### src/rtl/bpc_decoder.sv
// Stochastic-to-binary decoder for bit-plane-counter SNG streams.
// Counts ones on N parallel streams over a 2^p-sample prefix. It then
// scales each count up to W bits, saturating at the top, and hands the
// results to the binary domain over a valid/ready handshake.
module bpc_decoder #(
  parameter int W  = 8,
  parameter int N  = 1,
  parameter int PW = $clog2(W + 1)
) (
  input  logic          clk,
  input  logic          rst_n,
  input  logic          start,
  input  logic [PW-1:0] prec,
  input  logic          in_valid,
  input  logic [N-1:0]  Xs,
  output logic [W-1:0]  Bzs [N-1:0],
  output logic          out_valid,
  input  logic          out_ready,
  output logic          busy
);

  typedef enum logic [1:0] {IDLE, COUNT, HOLD} state_t;

  state_t        state_q;
  logic [PW-1:0] p_q;
  logic [PW-1:0] p_d;
  logic [W:0]    len_q;
  logic [W:0]    len_d;
  logic [W:0]    target_len;
  logic [PW-1:0] shamt;
  logic          out_valid_q;
  logic          busy_q;

  // Counters are W+1 bits wide so a full 2^W run of ones fits without wrapping.
  logic [W:0]    ones_q   [N-1:0];
  logic [W:0]    ones_d   [N-1:0];
  logic [W:0]    shifted  [N-1:0];
  logic [W-1:0]  bz_new   [N-1:0];
  logic [W-1:0]  bzs_q    [N-1:0];

  // Precision clamp, run-length target and scale factor for the current run.
  always_comb begin
    p_d        = ((prec == '0) || (prec > PW'(W))) ? PW'(W) : prec;
    len_d      = len_q + (W+1)'(1);
    target_len = (W+1)'(1) << p_q;
    shamt      = PW'(W) - p_q;
  end

  // Per-stream next count and scaled result.
  // The scaled value reaches 2^W only for an all-ones stream, so that case saturates.
  generate
    for (genvar gi = 0; gi < N; gi++) begin : g_stream
      assign ones_d[gi]  = ones_q[gi] + (W+1)'(Xs[gi]);
      assign shifted[gi] = ones_d[gi] << shamt;
      assign bz_new[gi]  = shifted[gi][W] ? {W{1'b1}} : shifted[gi][W-1:0];
      assign Bzs[gi]     = bzs_q[gi];
    end
  endgenerate

  assign out_valid = out_valid_q;
  assign busy      = busy_q;

  // Control FSM with registered outputs.
  // A start-cycle sample is never counted; the first counted sample comes in the cycle after start.
  always_ff @(posedge clk) begin
    if (!rst_n) begin
      state_q     <= IDLE;
      p_q         <= '0;
      len_q       <= '0;
      out_valid_q <= 1'b0;
      busy_q      <= 1'b0;
      for (int i = 0; i < N; i++) begin
        ones_q[i] <= '0;
        bzs_q[i]  <= '0;
      end
    end else begin
      case (state_q)
        IDLE: begin
          if (start) begin
            p_q     <= p_d;
            len_q   <= '0;
            for (int i = 0; i < N; i++) ones_q[i] <= '0;
            busy_q  <= 1'b1;
            state_q <= COUNT;
          end
        end
        COUNT: begin
          if (in_valid) begin
            len_q <= len_d;
            for (int i = 0; i < N; i++) ones_q[i] <= ones_d[i];
            if (len_d == target_len) begin
              for (int i = 0; i < N; i++) bzs_q[i] <= bz_new[i];
              out_valid_q <= 1'b1;
              state_q     <= HOLD;
            end
          end
        end
        HOLD: begin
          if (out_ready) begin
            out_valid_q <= 1'b0;
            busy_q      <= 1'b0;
            state_q     <= IDLE;
          end
        end
        default: begin
          out_valid_q <= 1'b0;
          busy_q      <= 1'b0;
          state_q     <= IDLE;
        end
      endcase
    end
  end

endmodule

### config.mk
export PLATFORM = asap7
export DESIGN_NAME = bpc_decoder
export DESIGN_NICKNAME = d
export VERILOG_FILES = /design/src/rtl/bpc_decoder.sv
export SDC_FILE = /design/constraint.sdc
export NUM_CORES = 1
export LEC_CHECK = 0
export BUFFER_PORTS_ARGS = -buffer_cell BUFx4_ASAP7_75t_R
export CAP_MARGIN = 20
export CELL_PAD_IN_SITES_DETAIL_PLACEMENT = 1
export CELL_PAD_IN_SITES_GLOBAL_PLACEMENT = 1
export CORE_UTILIZATION = 46
export CORNER = TC
export CTS_CLUSTER_DIAMETER = 10
export DETAILED_ROUTE_END_ITERATION = 7
export PLACE_DENSITY_LB_ADDON = 0.05
export SLEW_MARGIN = 20
export SYNTH_ARGS = -nofsm -noshare
export SYNTH_HDL_FRONTEND = slang
export SYNTH_SLANG_ARGS = --single-unit
### constraint.sdc
# times in ps, capacitances in fF
create_clock -name clk -period 570 [get_ports clk]
set_input_delay 57 -clock clk [delete_from_list [all_inputs] [get_ports clk]]
set_output_delay 57 -clock clk [all_outputs]
set_load 2 [all_outputs]
# --- Yosys cells after proc, flatten, opt, wreduce, memory -nomap -nowiden ---
# Memories as Yosys holds them, arrays and structs flattened.
# Cells that the tools add are included.
classes:
  n_addsub: 3
  magnitude_cmp: 1
  eq_ne: 7
  n_shift: 2
  n_mux: 36
  bitwise_logic: 2
  reduce_logical: 12
ops:
  columns: ["cell", "n"]
  rows:
  - ["2-to-1 mux 9 bit", 4]
  - ["2-to-1 mux 1 bit", 21]
  - ["one-hot mux 9 bit (2 select lines)", 1]
  - ["OR reduction 9 bit", 2]
  - ["2-to-1 mux 8 bit", 2]
  - ["adder 9 x 1 -> 9 bit", 1]
  - ["adder 9 x 1 -> 9 bit, second input constant", 1]
  - ["equality test 9 bit", 1]
  - ["left shift 1 x 4 -> 9 bit, first input constant", 1]
  - ["left shift 9 x 4 -> 9 bit", 1]
  - ["2-to-1 mux 2 bit", 4]
  - ["!= test 2 bit, second input constant", 4]
  - ["AND reduction 4 bit", 2]
  - ["OR reduction 8 bit", 1]
  - ["one-hot mux 1 bit (3 select lines)", 2]
  - ["one-hot mux 2 bit (3 select lines)", 1]
  - ["AND reduction 3 bit", 2]
  - ["> comparator 4 bit, second input constant", 1]
  - ["zero test 4 bit", 1]
  - ["2-to-1 mux 4 bit", 1]
  - ["subtractor 4 bit, first input constant", 1]
  - ["equality test 2 x 1 -> 1 bit, second input constant", 1]
  - ["equality test 2 bit, second input constant", 1]
  - ["zero test 2 bit", 1]
  - ["4 further kinds", 5]
totals:
  register_bits: 17
  ram_bits: 17
  output_inout_bits: 10
  word_cells: 70
  mem_count: 2
memory_table:
  columns: ["memory", "depth", "word_bits", "rd", "rd_clocked_by_memory_dff", "write_ports", "line_no", "rtl"]
  rows:
  - ["ones_q", 1, 9, 1, 0, 1, "35", "logic [W:0] ones_q [N-1:0];"]
  - ["bzs_q", 1, 8, 1, 0, 1, "39", "logic [W-1:0] bzs_q [N-1:0];"]

# --- Depth between registers and ports, before layout ---
# Gate-level depths: netlist of run 1.
logic_depth:
  ltp_word: 9
  ltp_mapped: 11
  depth_no_buf: 8

# --- Worst setup path after synthesis of run 1 ---
# No wires, ideal clock.
synth_timing:
  path_kind: "register -> register"
  from: "mem ones_q[0][4] (netlist name)"
  to: "mem bzs_q[0][3]"
  setup_time_ps: 5.8
  arrival_time_ps: 380.5
  setup_slack_ps: 183.7
  path_stages_with_launch: 11
  n_path_buf: 2
  synth_period_minus_slack_ps: 386.3
  cell_sequence: "DFFHQNx1 > OR2x2 > OR5x1 > BUFx6f > OR4x1 > XNOR2x1 > OA221x2 > OA211x2 > BUFx6f > OR3x1 > AO21x2"
synth_between:
  elab_chain_cells: 5
synth_lines:
  columns: ["item", "line_no", "rtl"]
  rows:
  - ["start: declaration", "35", null]
  - ["memory (1 x 9 bit)", null, null]
  - ["adder 9 x 1 -> 9 bit", "53", "assign ones_d[gi] = ones_q[gi] + (W+1)'(Xs[gi]);"]
  - ["left shift 9 x 4 -> 9 bit", "54", "assign shifted[gi] = ones_d[gi] << shamt;"]
  - ["2-to-1 mux 8 bit", "55", "assign bz_new[gi] = shifted[gi][W] ? {W{1'b1}} : shifted[gi][W-1:0];"]
  - ["2-to-1 mux 8 bit (no source line)", null, null]
  - ["end: declaration", "39", null]
# Every way passes these cells.

# --- Final worst setup path of run 1 ---
layout_timing:
  from: "reg p_q[1]"
  to: "mem bzs_q[0][7]"
layout_between:
  elab_chain_cells: 9
  elab_cells_between_ends: 13
  classes_between: "add/sub (1); eq/ne (1); shift (2); mux (8); reduce/logical (1)"
layout_lines:
  columns: ["item", "line_no", "rtl"]
  rows:
  - ["start: declaration", "25", "logic [PW-1:0] p_q;"]
  - ["start signal: assignment", "80", "p_q <= p_d;"]
  - ["left shift 1 x 4 -> 9 bit", "45", "target_len = (W+1)'(1) << p_q;"]
  - ["equality test 9 bit", "91", "if (len_d == target_len) begin"]
  - ["2-to-1 mux 1 bit", "91", null]
  - ["2-to-1 mux 1 bit", "88", "if (in_valid) begin"]
  - ["2-to-1 mux 1 bit", "77", "case (state_q)"]
  - ["2-to-1 mux 1 bit", "66", "if (!rst_n) begin"]
  - ["2-to-1 mux 1 bit (not written as such)", "92", "for (int i = 0; i < N; i++) bzs_q[i] <= bz_new[i];"]
  - ["OR reduction 8 bit (no source line)", null, null]
  - ["2-to-1 mux 8 bit (no source line) or 2-to-1 mux 1 bit (tied branches)", null, null]
# Several ways; a longest one is shown, not always the timed one.

==> out/summary.txt, run 1 <==
Status = complete, no violations
Design area = 39.6 µm²
Worst Path Arrival = 468 ps
Setup_tns = 0 ps
Total vias in the final route = 2626
CTS tree = built
Worst-skew pair later-pin latency = 52 ps
Period utilisation layout = 75.0%
Routed wl M3 = 326 µm
Seq/Total Area, Yosys = 27.1%
Clock tree buffer depth = 2
Worst-Margin Slew = 141 ps
Starting density of the core = 47.7%
Worst path cell trace = AND3x1 > AND2x2 > XOR2x2 > XNOR2x2 > AND5x1 > AND3x1 > OA31x2 > OR2x2
FF-to-FF Start = p_q[1]
CTS root buf = BUFx2
Required @ worst endpoint = 611 ps
Number of global-route vias before repair = 2496
CP delay by family, top = simple AND/OR/NAND/NOR gates
Final min period = 427 ps
Power density over the cells = 4300 nW/µm²
Largest family of logic cells by synthesized area = simple AND/OR/NAND/NOR gates
Yosys reg bits = 34
Commonest non-fill, non-tap cell in the layout = DFFHQNx1
FF-to-FF path depth = 8
Post-DR wirelength/cell = 1.88 µm
Peak supply drop = 1.39 mV
Rows = 32
Fill count = 569
DR pass1 iterations = 3
Worst path max stage delay = 115 ps
Synthesized cell area = 36.5 µm²
P&R area growth vs syn = 8.50%
Slew HR = 56.0%
Max Slew Vio Count = 0
Max Fanout on Critical Path = 17
Clk pin slew, worst setup/hold paths = 33 ps
Register area = 9.91 µm²
Iter 0 DRT Violations = 70
Largest net degree at the start of global routing = 32
I/O Pins = 20
Compound-Gate Fraction of Synth Area = 25.6%
Num CTS Buffers = 5
ANT cells = 0
Drt drc = 0
Final net count = 324
Core box area = 76.5 µm²
Final hold viol count = 0
Avg Cell Area, Syn = 0.120 µm²
First-pass GRT wire length = 1.17 mm
Final ANT Viol Nets = 0
Multi-input logic area = 23.6 µm²
Final Util = 51.8%
PortBufs = 19
Highest-count cells in the layout ignoring fill and taps = DFFHQNx1, INVx1, AND3x1
Wire length on M2 = 332 µm
Worst min-delay path endpoint = p_q[2]
Xor/xnor cell area share of the yosys netlist = 11.1%
Placement Cell Area = 38.9 µm²
Maxcap violations = 0
Critical Path Most Common Cell = AND3x1
RR Endpoint = bzs_q[0][7]
Synth Warn # = 1
Min-delay src = prec[2]
RSZ-0062 raised after global routing = no
R2R setup slack = 143 ps
Global route overflow = 0
Adder-cell share of the synthesized area = 0%
Hold Path Depth = 3
Die Area = 119 µm²
Path category of the worst min-delay check = in2reg
Simple-Gate Fraction of Synth Area = 27.9%
Setup Buffers After CTS = 0
FMAX = 2340 MHz
WS Path Type = reg2reg
GRT Total Usage = 7.51%
Routed length on M4 = 40 µm
Clock sink count = 34
Total Wirelength = 712 µm
Via-to-Cell Ratio = 6.93
Worst Setup End Kind = flip-flop
Final setup fails = 0
CTS H-Tree Depth = 2
Synth Instances = 305
Critical Path Source Type = flip-flop
Die Y = 10.9 µm
Tot Pwr = 0.170 mW
Synth Net Count = 315
GP Congestion = 0.535
Pleak = 38.4 nW
Slowest CP cell = DFFHQNx1
Post_cts resized = 0
# hold bufs at CTS = 0
WP buf/inv = 0
Max Clock Skew = 4.59 ps
Die Wd = 10.9 µm
Share of layout cells above drive strength 1 = 37.5%
Cell variety after synth = 34
Hpwl dp = 528 µm
through the flow:
| stage | worst slack [ps] | hold slack (ps) | cells |
|---|---|---|---|
| after floorplan | 184 | 70.1 | 305 |
| after global placement | 151 | 70.8 | 371 |
| after detailed placement | 146 | 72.1 | 371 |
| after CTS | 141 | 42.5 | 379 |
| after global routing | 130 | 40.1 | 379 |
| final | 143 | 44.4 | 379 |
synthesized netlist by cell type (all sizes together):
cell,number,area share [%]
DFFHQN,34,27
INV,34,4.1
AND3,28,6.7
AO21,27,6.6
XNOR2,22,9.7
OA21,19,5.3
BUF,18,4.2
AND2,17,4.1
NOR2,14,3.4
OA211,13,4.2
OR3,13,3.2
NAND2,10,2.4
AO32,9,2.9
OR2,8,1.9
AND4,6,1.7
OAI21,6,1.9
OR4,6,1.7
NAND3,3,1.3
OAI22,3,1.2
OR5,3,0.96
XOR2,3,1.3
AND5,2,0.64
OA31,2,1.2
AO211,1,0.64
AO22,1,0.36
AOI21,1,0.32
OA221,1,0.64
OA22,1,0.40
final cells by class:
cell class,count,area share (%)
multi-input combinational,219,59.5
clock buffer,8,1.91
tap,64,4.71
sequential,34,25.0
inverter,34,3.79
timing repair buffer,20,5.11
where the power goes:
part           internal (mW)  switching, mW
Combinational         0.0237         0.0215
Clock                 0.0211         0.0246
Sequential            0.0746        0.00473
Total                  0.119         0.0508
worst reg2reg max path: cells and delay by family, from the launching register on:
kind | cells | stage delay [ps]
xor gates and xnor gates | 2 | 56
DFF | 1 | 115
and+or+nand+nor | 5 | 208
AOI/OAI and AO/OA | 1 | 37
kinds of logic (layout without fill, tap and decap cells):
group	Yosys count	after routing
AOI/OAI and AO/OA	84	84
xor gates and xnor gates	25	25
buffers and inverters	52	62
DFF	34	34
and+or+nand+nor	110	110
layer usage:
| layer | GRT usage, % | up-vias | share of wire [%] |
|---|---|---|---|
| M1 | - | 1084 | - |
| M2 | 18.7 | 1459 | 47 |
| M3 | 14.3 | 71 | 46 |
| M4 | 1.74 | 12 | 5.6 |
| M5 | 1.74 | 0 | 1.8 |
| M6 | 0 | 0 | 0 |
| M7 | 0 | - | 0 |
how the worst max path moves through the flow:
stage,from,to,slack [ps],cells after the start
final,p_q[1],bzs_q[0][7],143,8
after global routing,p_q[0],bzs_q[0][7],130,9
after CTS,p_q[1],bzs_q[0][7],141,8
after detailed placement,p_q[1],bzs_q[0][4],146,8
after global placement,p_q[1],bzs_q[0][7],151,8
after floorplan,ones_q[0][4],bzs_q[0][3],184,10
registers in the layout (all words and copies together), names as in the netlist:
name / count
ones_q: 9
len_q: 9
p_q: 4
state_q: 2
bzs_q: 8
busy: 1
out_valid: 1
No activity file was read; power rests on OpenSTA's default activity.
==> inputs of run 2 (changes only) <==
==> constraint.sdc (replaced) <==
# times in ps, capacitances in fF
create_clock -name clk -period 430 [get_ports clk]
set_input_delay 43 -clock clk [delete_from_list [all_inputs] [get_ports clk]]
set_output_delay 43 -clock clk [all_outputs]
set_load 2 [all_outputs]
==> out/summary.txt, run 2 (synthesis results as in run 1) <==
Worst-skew pair later-pin latency = 52 ps
Worst Path Arrival = 412 ps
P&R area growth vs syn = 10.1%
Clock sink count = 34
Worst path cell trace = OR4x1 > OR3x1 > NOR2x1 > XNOR2x2 > AND5x1 > AND3x1 > OA31x2 > OR2x2
Critical Path Source Type = flip-flop
Worst slack, placed = 57.7 ps
DR pass1 iterations = 4
Hold Path Depth = 3
Worst min-delay path endpoint = p_q[2]
Share of layout cells above drive strength 1 = 39.0%
WS Path Type = reg2reg
# hold bufs at CTS = 0
Largest registers = len_q x9, ones_q x9, bzs_q x8
Peak supply drop = 1.22 mV
CTS H-Tree Depth = 2
Max Fanout on Critical Path = 5
Highest-count cells in the layout ignoring fill and taps = DFFHQNx1, INVx1, AND3x1
Die Wd = 10.9 µm
Status = complete, no violations
Core box area = 76.5 µm²
Path category of the worst min-delay check = in2reg
Worst path max stage delay = 70 ps
Die Y = 10.9 µm
CTS tree = built
Largest net degree at the start of global routing = 32
CP Launch Point = len_q[2]
PortBufs = 19
Worst Setup End Kind = flip-flop
I/O Pins = 20
Total vias in the final route = 2708
Setup_tns = 0 ps
WHS = 31.5 ps
Rows = 32
Max Clock Skew = 4.63 ps
Num CTS Buffers = 5
Period utilisation layout = 86.4%
Slew HR = 69.8%
Final hold viol count = 0
First-pass GRT wire length = 1.20 mm
Worst-Margin Slew = 96.6 ps
RSZ-0062 raised after global routing = no
Worst setup margin = 58.6 ps
Min-delay src = prec[2]
Fill count = 565
GP Congestion = 0.564
Max Slew Vio Count = 0
Design area = 40.2 µm²
Starting density of the core = 47.7%
Iter 0 DRT Violations = 48
Via-to-Cell Ratio = 7.00
Final ANT Viol Nets = 0
Setup Buffers After CTS = 0
Pleak = 39.9 nW
Clk pin slew, worst setup/hold paths = 31 ps
FMAX = 2690 MHz
Drt drc = 0
Placement Cell Area = 39.7 µm²
Total Wirelength = 726 µm
CTS root buf = BUFx2
Power density over the cells = 5320 nW/µm²
Die Area = 119 µm²
GRT Total Usage = 7.61%
Number of global-route vias before repair = 2596
FF-to-FF Start = len_q[2]
ANT cells = 0
Hpwl dp = 558 µm
Commonest non-fill, non-tap cell in the layout = DFFHQNx1
Clock tree buffer depth = 2
Final setup fails = 0
RR Endpoint = bzs_q[0][7]
FF-to-FF path depth = 8
Post-DR wirelength/cell = 1.88 µm
Post_cts resized = 0
Final min period = 371 ps
Finished Layout Cells = 387
Required @ worst endpoint = 470 ps
Slowest CP cell = DFFHQNx1
Maxcap violations = 0
Global route overflow = 0
R2R setup slack = 59 ps
Placed cell count = 381
Final net count = 334
==> run 2: cell count changes in the layout (fill, tap and decap cells not counted) <==
cell,delta
BUFx3,+10
BUFx10,-1
BUFx2,-1
==> run 2: critical path, delay by kind of cell (launching register included) <==
kind	cells	cell delay, ps
AND/OR/NAND/NOR	6	232
flip-flops	1	70
XOR/XNOR	1	26
AO/OA/AOI/OAI	1	30
==> run 2: worst max-delay path by stage <==
| stage | to | slack, ps | cells after the start |
|---|---|---|---|
| global route | bzs_q[0][7] | 45 | 8 |
| CTS | bzs_q[0][7] | 58 | 8 |
| floorplan | bzs_q[0][3] | 44 | 10 |
| detailed placement | bzs_q[0][5] | 58 | 9 |
| global placement | bzs_q[0][3] | 61 | 9 |
| finish | bzs_q[0][7] | 59 | 8 |
==> run 2: through the flow <==
stage               utilization (%)  power [mW]
floorplan                         -       0.162
global placement               51.9       0.171
detailed placement             51.9       0.172
CTS                            52.6       0.215
global route                   52.6       0.221
finish                         52.6       0.214
==> run 2: power by group <==
part	total, mW	switching [mW]	leakage (nW)	internal, mW
clock	0.0467	0.0305	0.477	0.0162
sequential	0.103	0.00388	7.50	0.0989
combinational	0.0644	0.0314	31.9	0.0330
total	0.214	0.0658	39.9	0.148
==> run 2: per-layer routing <==
layer	wire length, µm	GRT usage, %	up-vias
M1	-	-	1102
M2	321	18.2	1500
M3	357	15.5	99
M4	40	1.67	7
M5	6	1.25	0
M6	0	0	0
M7	0	0	-
==> run 2: layout make-up <==
type | count | area [µm²] | area share (%)
repair buffers | 30 | 2.90 | 7.21
inverters | 34 | 1.50 | 3.73
well taps | 64 | 1.87 | 4.64
clock buffers | 6 | 0.481 | 1.20
multi-input cells | 219 | 23.6 | 58.6
flip-flops and latches | 34 | 9.91 | 24.6
==> inputs of run 3 (changes only) <==
--- a/config.mk
+++ b/config.mk
@@ -5,7 +5,6 @@
 export SDC_FILE = /design/constraint.sdc
 export NUM_CORES = 1
 export LEC_CHECK = 0
-export BUFFER_PORTS_ARGS = -buffer_cell BUFx4_ASAP7_75t_R
 export CAP_MARGIN = 20
 export CELL_PAD_IN_SITES_DETAIL_PLACEMENT = 1
 export CELL_PAD_IN_SITES_GLOBAL_PLACEMENT = 1
@@ -13,6 +12,7 @@
 export CORNER = TC
 export CTS_CLUSTER_DIAMETER = 10
 export DETAILED_ROUTE_END_ITERATION = 7
+export DONT_BUFFER_PORTS = 1
 export PLACE_DENSITY_LB_ADDON = 0.05
 export SLEW_MARGIN = 20
 export SYNTH_ARGS = -nofsm -noshare
==> out/summary.txt, run 3 (synthesis results as in run 1) <==
Highest-count cells in the layout ignoring fill and taps = DFFHQNx1, INVx1, AND3x1
Required @ worst endpoint = 473 ps
Setup Buffers After CTS = 0
Worst Path Arrival = 431 ps
Final hold viol count = 0
Placement Cell Area = 37.7 µm²
Final net count = 319
PortBufs = 0
Slowest CP cell = DFFHQNx1
Global route overflow = 0
R2R setup slack = 41 ps
WS Path Type = reg2reg
Post-DR wirelength/cell = 2.01 µm
Final min period = 389 ps
Largest registers = len_q x9, ones_q x9, bzs_q x8
Largest net degree at the start of global routing = 18
Critical Path Source Type = flip-flop
Core box area = 76.5 µm²
Tot Pwr = 0.224 mW
I/O Pins = 20
Worst setup margin = 41.3 ps
GRT Total Usage = 7.82%
FF-to-FF path depth = 8
Max Fanout on Critical Path = 8
RR Endpoint = bzs_q[0][4]
Die Wd = 10.9 µm
Clock sink count = 34
Die Y = 10.9 µm
Design area = 38.8 µm²
WHS = 3.09 ps
Clk pin slew, worst setup/hold paths = 35 ps
Iter 0 DRT Violations = 97
Worst slack, placed = 44.4 ps
Worst-Margin Slew = 102 ps
Status = complete, no violations
Final ANT Viol Nets = 0
RSZ-0062 raised after global routing = no
Final setup fails = 0
End of the critical path = bzs_q[0][4]
FMAX = 2570 MHz
DR pass1 iterations = 4
Worst path cell trace = OR4x1 > OR3x1 > NOR2x1 > XNOR2x2 > AND5x1 > AND3x1 > OA31x2 > OR2x2
Slew HR = 68.2%
CP delay by family, top = simple AND/OR/NAND/NOR gates
Period utilisation layout = 90.4%
Number of global-route vias before repair = 2479
FF-to-FF Start = len_q[1]
Worst-skew pair later-pin latency = 53 ps
Pleak = 37.2 nW
Share of layout cells above drive strength 1 = 36.5%
Path category of the worst min-delay check = in2reg
Drt drc = 0
WP buf/inv = 0
Starting density of the core = 47.7%
GP Congestion = 0.554
Max Clock Skew = 4.92 ps
Post_cts resized = 0
Worst path max stage delay = 72 ps
Setup_tns = 0 ps
P&R area growth vs syn = 6.35%
Via-to-Cell Ratio = 7.17
Fill count = 550
Die Area = 119 µm²
CTS H-Tree Depth = 2
Num CTS Buffers = 5
Crit path depth = 8
Register area = 9.91 µm²
Rows = 32
Total vias in the final route = 2680
Clock tree buffer depth = 2
Worst Setup End Kind = flip-flop
CTS tree = built
Power density over the cells = 5760 nW/µm²
Commonest non-fill, non-tap cell in the layout = DFFHQNx1
CP Launch Point = len_q[1]
Peak supply drop = 1.11 mV
Total Wirelength = 752 µm
First-pass GRT wire length = 1.21 mm
CTS root buf = BUFx2
Max Slew Vio Count = 0
ANT cells = 0
Maxcap violations = 0
Hpwl dp = 553 µm
Multi-input logic area = 23.6 µm²
run 3: power by group:
group	switching (mW)	internal (mW)	total [mW]
combinational	0.0305	0.0297	0.0602
clock	0.0329	0.0280	0.0609
sequential	0.00367	0.0988	0.103
run 3: what timing repair did:
action | in CTS | in global routing
endpoints found under the hold margin | 17 | 8
hold buffers | 1 | 4
endpoints found under the setup margin | 0 | 0
run 3: how the worst min path moves through the flow:
stage / from / end / slack (ps) / depth (start not counted)
3_5_place_dp: rst_n / len_q[7] / 51 / 1
6_report: rst_n / bzs_q[0][3] / 3 / 2
3_3_place_gp: rst_n / len_q[7] / 50 / 1
2_1_floorplan: prec[0] / p_q[0] / 66 / 2
4_1_cts: rst_n / bzs_q[0][2] / 0.1 / 2
5_1_grt: prec[0] / p_q[0] / 0.5 / 2
run 3: area by class of cell:
| type | count | share of cell area, % |
|---|---|---|
| sequential | 34 | 25.5 |
| tap | 64 | 4.80 |
| multi-input combinational | 219 | 60.7 |
| inverter | 34 | 3.87 |
| clock buffer | 8 | 1.95 |
| timing repair buffer | 15 | 3.19 |
run 3: layer usage:
layer	vias to the layer above	track usage [%]	wire length [µm]
M1	1077	-	-
M7	-	0	0
M3	112	15.0	346
M6	0	0	0
M5	0	1.88	13
M4	12	2.07	58
M2	1479	19.0	333
run 3: through the flow:
step                instances  utilization, %
detailed placement        361            49.3
finish                    374            50.8
global route              374            50.8
CTS                       370            50.4
global placement          361            49.3
floorplan                 305               -
